File: src/rtl/wb_regfile.sv
// Writeback stage: final write-data mux, 32x32 GPR file with same-cycle
// write-through read bypass, retired-instruction counter and last-commit record.
module wb_regfile #(
    parameter int          WIDTH    = 32,
    parameter logic [31:0] LINK_OFS = 32'd8
) (
    input  logic             clk,
    input  logic             reset,
    input  logic             ValidW,
    input  logic             RegWriteW,
    input  logic [1:0]       WDSelW,
    input  logic [2:0]       MemOpW,
    input  logic [WIDTH-1:0] MDM,
    input  logic [WIDTH-1:0] AOM,
    input  logic [4:0]       WAM,
    input  logic [WIDTH-1:0] PCM,
    input  logic [4:0]       RA1D,
    input  logic [4:0]       RA2D,
    output logic [WIDTH-1:0] RD1D,
    output logic [WIDTH-1:0] RD2D,
    output logic [WIDTH-1:0] WDW,
    output logic             WEW,
    output logic [WIDTH-1:0] RetireCnt,
    output logic [4:0]       LastWAW,
    output logic [WIDTH-1:0] LastWDW,
    output logic [WIDTH-1:0] LastPCW
);

    // Little-endian sub-word selection; misaligned low address bits are ignored.
    function automatic logic [31:0] load_extend(input logic [2:0]  op,
                                                input logic [1:0]  addr,
                                                input logic [31:0] word);
        logic [15:0] half_v;
        logic [7:0]  byte_v;
        logic [31:0] res_v;
        half_v = addr[1] ? word[31:16] : word[15:0];
        case (addr)
            2'b00:   byte_v = word[7:0];
            2'b01:   byte_v = word[15:8];
            2'b10:   byte_v = word[23:16];
            2'b11:   byte_v = word[31:24];
            default: byte_v = word[7:0];
        endcase
        case (op)
            3'b001:  res_v = {{16{half_v[15]}}, half_v};
            3'b010:  res_v = {16'h0000, half_v};
            3'b011:  res_v = {{24{byte_v[7]}}, byte_v};
            3'b100:  res_v = {24'h000000, byte_v};
            default: res_v = word;
        endcase
        return res_v;
    endfunction

    logic [31:0] regs_r [0:31];
    logic [31:0] wdw_s;
    logic        wew_s;
    logic [31:0] rd1_s;
    logic [31:0] rd2_s;
    logic [31:0] retire_cnt_r;
    logic [4:0]  last_wa_r;
    logic [31:0] last_wd_r;
    logic [31:0] last_pc_r;

    // Write-back data select and effective write enable.
    always_comb begin
        wdw_s = AOM;
        case (WDSelW)
            2'b01:   wdw_s = load_extend(MemOpW, AOM[1:0], MDM);
            2'b10:   wdw_s = PCM + LINK_OFS;
            default: wdw_s = AOM;
        endcase
        wew_s = ValidW & RegWriteW & (WAM != 5'd0);
    end

    // Read ports: r0 hardwired to zero, then bypass of the in-flight write.
    always_comb begin
        rd1_s = 32'h0000_0000;
        rd2_s = 32'h0000_0000;
        if (RA1D == 5'd0) begin
            rd1_s = 32'h0000_0000;
        end else if (wew_s && (RA1D == WAM)) begin
            rd1_s = wdw_s;
        end else begin
            rd1_s = regs_r[RA1D];
        end
        if (RA2D == 5'd0) begin
            rd2_s = 32'h0000_0000;
        end else if (wew_s && (RA2D == WAM)) begin
            rd2_s = wdw_s;
        end else begin
            rd2_s = regs_r[RA2D];
        end
    end

    // Register file commit; entry 0 is never written because wew_s excludes r0.
    always_ff @(posedge clk or negedge reset) begin
        if (!reset) begin
            for (int i = 0; i < 32; i++) begin
                regs_r[i] <= 32'h0000_0000;
            end
        end else if (wew_s) begin
            regs_r[WAM] <= wdw_s;
        end
    end

    // Retire counter and last-commit trace record.
    always_ff @(posedge clk or negedge reset) begin
        if (!reset) begin
            retire_cnt_r <= 32'h0000_0000;
            last_wa_r    <= 5'd0;
            last_wd_r    <= 32'h0000_0000;
            last_pc_r    <= 32'h0000_0000;
        end else begin
            if (ValidW) begin
                retire_cnt_r <= retire_cnt_r + 32'd1;
            end
            if (wew_s) begin
                last_wa_r <= WAM;
                last_wd_r <= wdw_s;
                last_pc_r <= PCM;
            end
        end
    end

    assign WDW       = wdw_s;
    assign WEW       = wew_s;
    assign RD1D      = rd1_s;
    assign RD2D      = rd2_s;
    assign RetireCnt = retire_cnt_r;
    assign LastWAW   = last_wa_r;
    assign LastWDW   = last_wd_r;
    assign LastPCW   = last_pc_r;

endmodule

File: config.mk
export PLATFORM = ihp-sg13g2
export DESIGN_NAME = wb_regfile
export DESIGN_NICKNAME = d
export VERILOG_FILES = /design/src/rtl/wb_regfile.sv
export SDC_FILE = /design/constraint.sdc
export NUM_CORES = 2
export LEC_CHECK = 0
export BUFFER_PORTS_ARGS = -buffer_cell sg13g2_buf_2
export CAP_MARGIN = 10
export CELL_PAD_IN_SITES_DETAIL_PLACEMENT = 1
export CELL_PAD_IN_SITES_GLOBAL_PLACEMENT = 1
export CORE_MARGIN = 35
export CORE_UTILIZATION = 40
export CTS_BUF_LIST = sg13g2_buf_2
export DETAILED_ROUTE_END_ITERATION = 8
export PLACE_DENSITY = 0.65
export SETUP_SLACK_MARGIN = 0.2
export SYNTH_ARGS = -nofsm -noshare
export SYNTH_HDL_FRONTEND = slang
export SYNTH_SLANG_ARGS = --single-unit
File: constraint.sdc
create_clock -name clk -period 2.2 [get_ports clk]
set_input_delay 0.33 -clock clk [delete_from_list [all_inputs] [get_ports clk]]
set_output_delay 0.33 -clock clk [all_outputs]
set_load 0.005 [all_outputs]
# Word level (Yosys, flattened, before mapping)
# Index checks and enable logic that the tools add are counted.
# W data, S select, Z words.
# classes
n_addsub	2
n_mul	0
div_mod_pow	0
magnitude_cmp	4
eq_ne	11
shifts	0
muxes	17
bitwise_logic	5
n_reduce_logical	7
# ops
cell	n
$bwmux W1024	1
$bmux W32 S5	2
$mux W32	9
$demux W32 S5	1
$pmux W32 S4	1
$pmux W32 S2	1
$add A32 B1 Y32 const B	1
$add A32 B4 Y32 const B	1
$pmux W8 S4	1
$ge A6 B6 Y1 const B	3
$not A5 Y6	3
$mux W16	1
$eq A5 B5 Y1	2
$logic_not A5 Y1	2
$eq A2 B2 Y1 const B	3
$eq A3 B2 Y1 const B	2
$lt A6 B1 Y1 const B	1
$reduce_bool A5 Y1	1
$eq A2 B1 Y1 const B	2
$eq A3 B1 Y1 const B	1
$eq A3 B3 Y1 const B	1
$logic_and A1 B1 Y1	3
$and A1 B1 Y1	2
$logic_not A2 Y1	1
# word_totals
reg_bits	1125
latch_bits	0
ram_bits	0
mem_bits_ro	0
in_bits	120
output_inout_bits	198
wordCells	82
memories	0

# Longest topological paths before layout
# depth
word_depth	6
mapped_depth	13
depth_no_buf	8

# Worst setup path before layout
# No wires, ideal clock.
# synth_timing
path_type	input port to output port
startpoint	input port RA2D[2]
endpoint	output port RD2D[5]
arrival_time_ns	1.541
required_ns	1.870
path_slack_ns	0.329
cell_stages	8
path_cell_list	buf_2 > buf_2 > buf_2 > buf_2 > mux4_1 > a221oi_1 > nand3_1 > mux2_1
# synth_via
elab_chain_cells	6
word_cells_on_any_way	9
# synth_rtl
item	line_no	rtl
start, declared	18	input logic [4:0] RA2D,
$not A5 Y6 (implied by the code)	91	rd2_s = regs_r[RA2D];
$bmux W32 S5	91	
$mux W32 (implied by the code) (2 in series)	91	
$mux W32	88	end else if (wew_s && (RA2D == WAM)) begin
$mux W32 *	86	if (RA2D == 5'd0) begin
end, declared	20	output logic [WIDTH-1:0] RD2D,
# Mark *: on every way between the ends. The rest lies on a longest branch, timed or not. The select of a mux whose other input is x is not followed.

# Final worst setup path
# layout_timing
startpoint	input port RegWriteW
endpoint	output port RD2D[6]
# layout_via
elab_chain_cells	5
# layout_rtl
item	line_no	rtl
start, declared	10	input logic RegWriteW,
$and A1 B1 Y1 (2 in series)	72	wew_s = ValidW & RegWriteW & (WAM != 5'd0);
$logic_and A1 B1 Y1	88	
$mux W32	88	
$mux W32	86	
# Every way passes these cells.

==> results.py <==
metrics = {
    "sta": {
        "finalHoldViolations": 0,
        "setup-violations-final": 87,
        "tightest_slew_ns": 0.524,
        "period_minus_slack_ns": 2.87,
        "fmax_ghz": 0.349,
        "slew_violations": 0,
        "period_share_pct": 130,
        "finClkSkew_ns": 0.0143,
        "setup_ws_ns": -0.667,
        "drv_fanout": 3,
        "fin_tns_setup_ns": -34.89,
        "rsz0062_at_grt": "yes",
        "slew_headroom_pct": 79.1,
    },
    "pwr": {
        "switching_share_pct": 23.2,
        "leakagePower_nw": 8910,
        "p_total_mw": 50.3,
        "clkPwrFrac_pct": 18.7,
        "pwr-share-seq_pct": 63.7,
        "combPwrFrac_pct": 17.6,
        "powerDensity_nw_per_um2": 380,
        "ir_drop_uv": 14100,
        "power_switching_mw": 11.7,
        "internal-power_mw": 38.6,
    },
    "cts": {
        "clkLatencyLatePin_ns": 0.86,
        "cts_tree": "done",
        "root_buffer": "buf_2",
        "clock_path_buffers": 4,
        "cts.clk_slew.worst_paths_ns": 0.06,
        "cts_buffers": 347,
        "clock_sinks": 1093,
        "cts.htree.levels": 6,
    },
    "critical_path": {
        "cp_max_fo": 6,
        "crit_arrival_ns": 2.54,
        "slowest_stage": "dlygate4sd3_1",
        "path_common_cell": "buf_2",
        "cp-start-kind": "primary input",
        "worst-r2r-setup-slack_ns": 0.57,
        "path_cells": "buf_2 -> dlygate4sd3_1 -> nand2_1 -> nor2_1 -> dlygate4sd3_1 -> nor2_1 -> inv_2 -> and3_2 -> buf_8 -> buf_1 -> a221oi_1 -> a22oi_1 -> buf_2 -> buf_2",
        "critPathRequiredTime_ns": 1.87,
        "r2r-start": "RetireCnt[1]",
        "r2r_end": "RetireCnt[31]",
        "critPathBufInv": 8,
        "max_stage_delay_ns": 0.39,
        "crit_path_end_kind": "output port",
        "crit_family": "buffers and inverters",
        "r2r_cells": 8,
        "worst-setup-path-type": "in2out",
    },
    "cells_and_area": {
        "stdcell_area_um2": 133000,
        "drive_gt1_share_pct": 25.0,
        "syn2layout_area_growth_pct": 21.0,
        "nets": 7509,
    },
    "grt": {
        "grt_max_degree": 17,
        "grtUsageTotal_pct": 12.8,
        "grt_pass1_wl_um": 502000,
        "grt_pass1_vias": 54662,
        "antenna_found_initial": 6,
        "overflow": 0,
    },
    "worst_hold_path": {
        "hold_class": "in2reg",
        "hold_start": "AOM[28]",
        "hold_depth": 9,
        "min_to": "LastWDW[28]",
    },
    "logic_synthesis": {
        "syn_avg_cell_area_um2": 19.4,
        "synth_top_area_share_pct": 48.9,
        "synth_cell_type_count": 37,
        "syn-num-nets": 5750,
        "synth_ff_type": "dfrbpq_1",
        "seq_area_frac_synth_pct": 48.9,
        "synthTopCellsByArea": "dfrbpq_1 49%, mux4_1 15%, o21ai_1 9.0%",
        "synthTopCellsByCount": "1094 x nand2_1, 1093 x dfrbpq_1, 1082 x o21ai_1",
        "yosys_warnings": 1,
        "yosysMostFrequentCell": "nand2_1",
        "netlist_area_um2": 109000,
        "yosysTopAreaCell": "dfrbpq_1",
        "synthCells": 5630,
        "ys_seq_elements": 1093,
    },
    "outcome": {
        "status": "finished, violations left",
        "violations": "fanout limit, setup timing",
    },
    "route": {
        "drt_first_iter_violations": 4383,
        "route.metal4.wl_um": 24600,
        "dr_wl_metal3_um": 164000,
        "firstDrtPassIters": 5,
        "wl_metal2_um": 182000,
        "via_per_inst": 7.30,
        "drc": 0,
        "routedWlPerCell_um": 49.1,
        "antenna_left": 0,
        "wirelength_um": 371000,
        "vias": 55223,
    },
    "floorplan": {
        "die_x_um": 593,
        "taps": 0,
        "die_area_um2": 352000,
        "die_h_um": 593,
        "initial_utilization_pct": 40.4,
        "coreArea_um2": 271000,
        "io_pins": 318,
        "row_count": 137,
    },
    "place": {
        "dp_hpwl_um": 285000,
        "place.gp.congestion": 0.531,
        "port-buffer-count": 317,
        "place_area_um2": 121000,
    },
    "run": {
        "cap_viol_max_count": 0,
    },
}
-- metal layers --
layer / part of all wire [%] / GRT usage (%) / vias up
Metal3: 44 / 20.7 / 2439
Metal2: 49 / 30.4 / 27599
Metal1: - / - / 25117
Metal5: 0.22 / 0.0504 / -
Metal4: 6.6 / 0.990 / 68
-- flip-flops by register name, summed over array words and instances (netlist names) --
| name | count |
|---|---|
| regs_r | 992 |
| LastWAW | 5 |
| RetireCnt | 32 |
| LastPCW | 32 |
| LastWDW | 32 |
-- worst min-delay path: stages --
cell and delay (ns):
buf_2 0.05, a22oi_1 0.06, nand2_1 0.06, buf_4 0.11
a21oi_2 0.04, buf_8 0.09, buf_16 0.08, buf_1 0.06
a21oi_1 0.07
-- cells in the final DEF, fill, tap and decap left out, types with 36 or more instances in the layout --
cell,synthesis,final
a21oi_1,119,68
a21oi_2,9,60
a221oi_1,106,106
a22oi_1,87,87
buf_1,313,892
buf_16,14,38
buf_2,205,947
buf_4,90,157
buf_8,56,293
dfrbpq_1,1093,844
dfrbpq_2,0,249
dlygate4sd3_1,0,136
inv_1,67,152
inv_2,0,36
mux2_1,184,182
mux4_1,441,441
nand2_1,1094,1083
nand2b_1,66,63
nand3_1,47,47
nor2_1,218,207
o21ai_1,1082,1082
xnor2_1,44,44
-- what timing repair did --
action	CTS	global route
hold buffers	72	67
pin swaps	147	84
resized for setup	439	182
endpoints found under the hold margin	114	108
setup buffers	98	49
setup endpoints to repair	90	99
-- logic make-up after synthesis --
logic type	count (synthesis)	share of synthesized area [%]
buffers and inverters	745	7.09
muxes	626	18.4
DFF	1093	48.9
AOI/OAI and AO/OA	1416	12.5
xor gates and xnor gates	68	0.901
and+or+nand+nor	1682	12.2
-- stage by stage --
step	std cells	worst slack, ns	util, %	hold slack [ns]
after floorplan	5630	0.329	-	0.268
after global routing	7566	-0.771	48.9	-0.0000226
final	7568	-0.667	49.0	0.159
after detailed placement	6755	-0.704	44.9	0.276
after CTS	7444	-0.541	48.0	0.000172
after global placement	6750	-0.475	44.9	0.270
-- cell type report --
type	count	area, µm²
Multi-Input combinational cell	3792	48900
Clock inverter	142	842
Clock buffer	377	3420
Fill cell	17364	138000
Sequential cell	1093	54000
Antenna cell	9	49.0
Inverter	67	519
Timing Repair Buffer	2088	24800
-- power groups by stage --
stage	registers, mW	clock network [mW]	logic (mW)
finish	32.1	9.39	8.85
global placement	32.2	0	7.67
floorplan	31.7	0	4.77
detailed placement	32.3	0	7.86
CTS	32.0	9.09	8.46
global route	32.2	10.1	9.46
-- worst max-delay path by stage --
stage | start | endpoint | slack, ns | cells after the start
after floorplan | RA2D[2] | RD2D[5] | 0.33 | 8
after global placement | PCM[6] | RD2D[28] | -0.47 | 12
after detailed placement | RA2D[0] | RD2D[11] | -0.70 | 11
after CTS | regs_r[651] | RD2D[11] | -0.54 | 7
after global routing | RegWriteW | RD2D[6] | -0.77 | 14
final | RegWriteW | RD2D[6] | -0.67 | 14
Power figures use the tool's default switching activity.
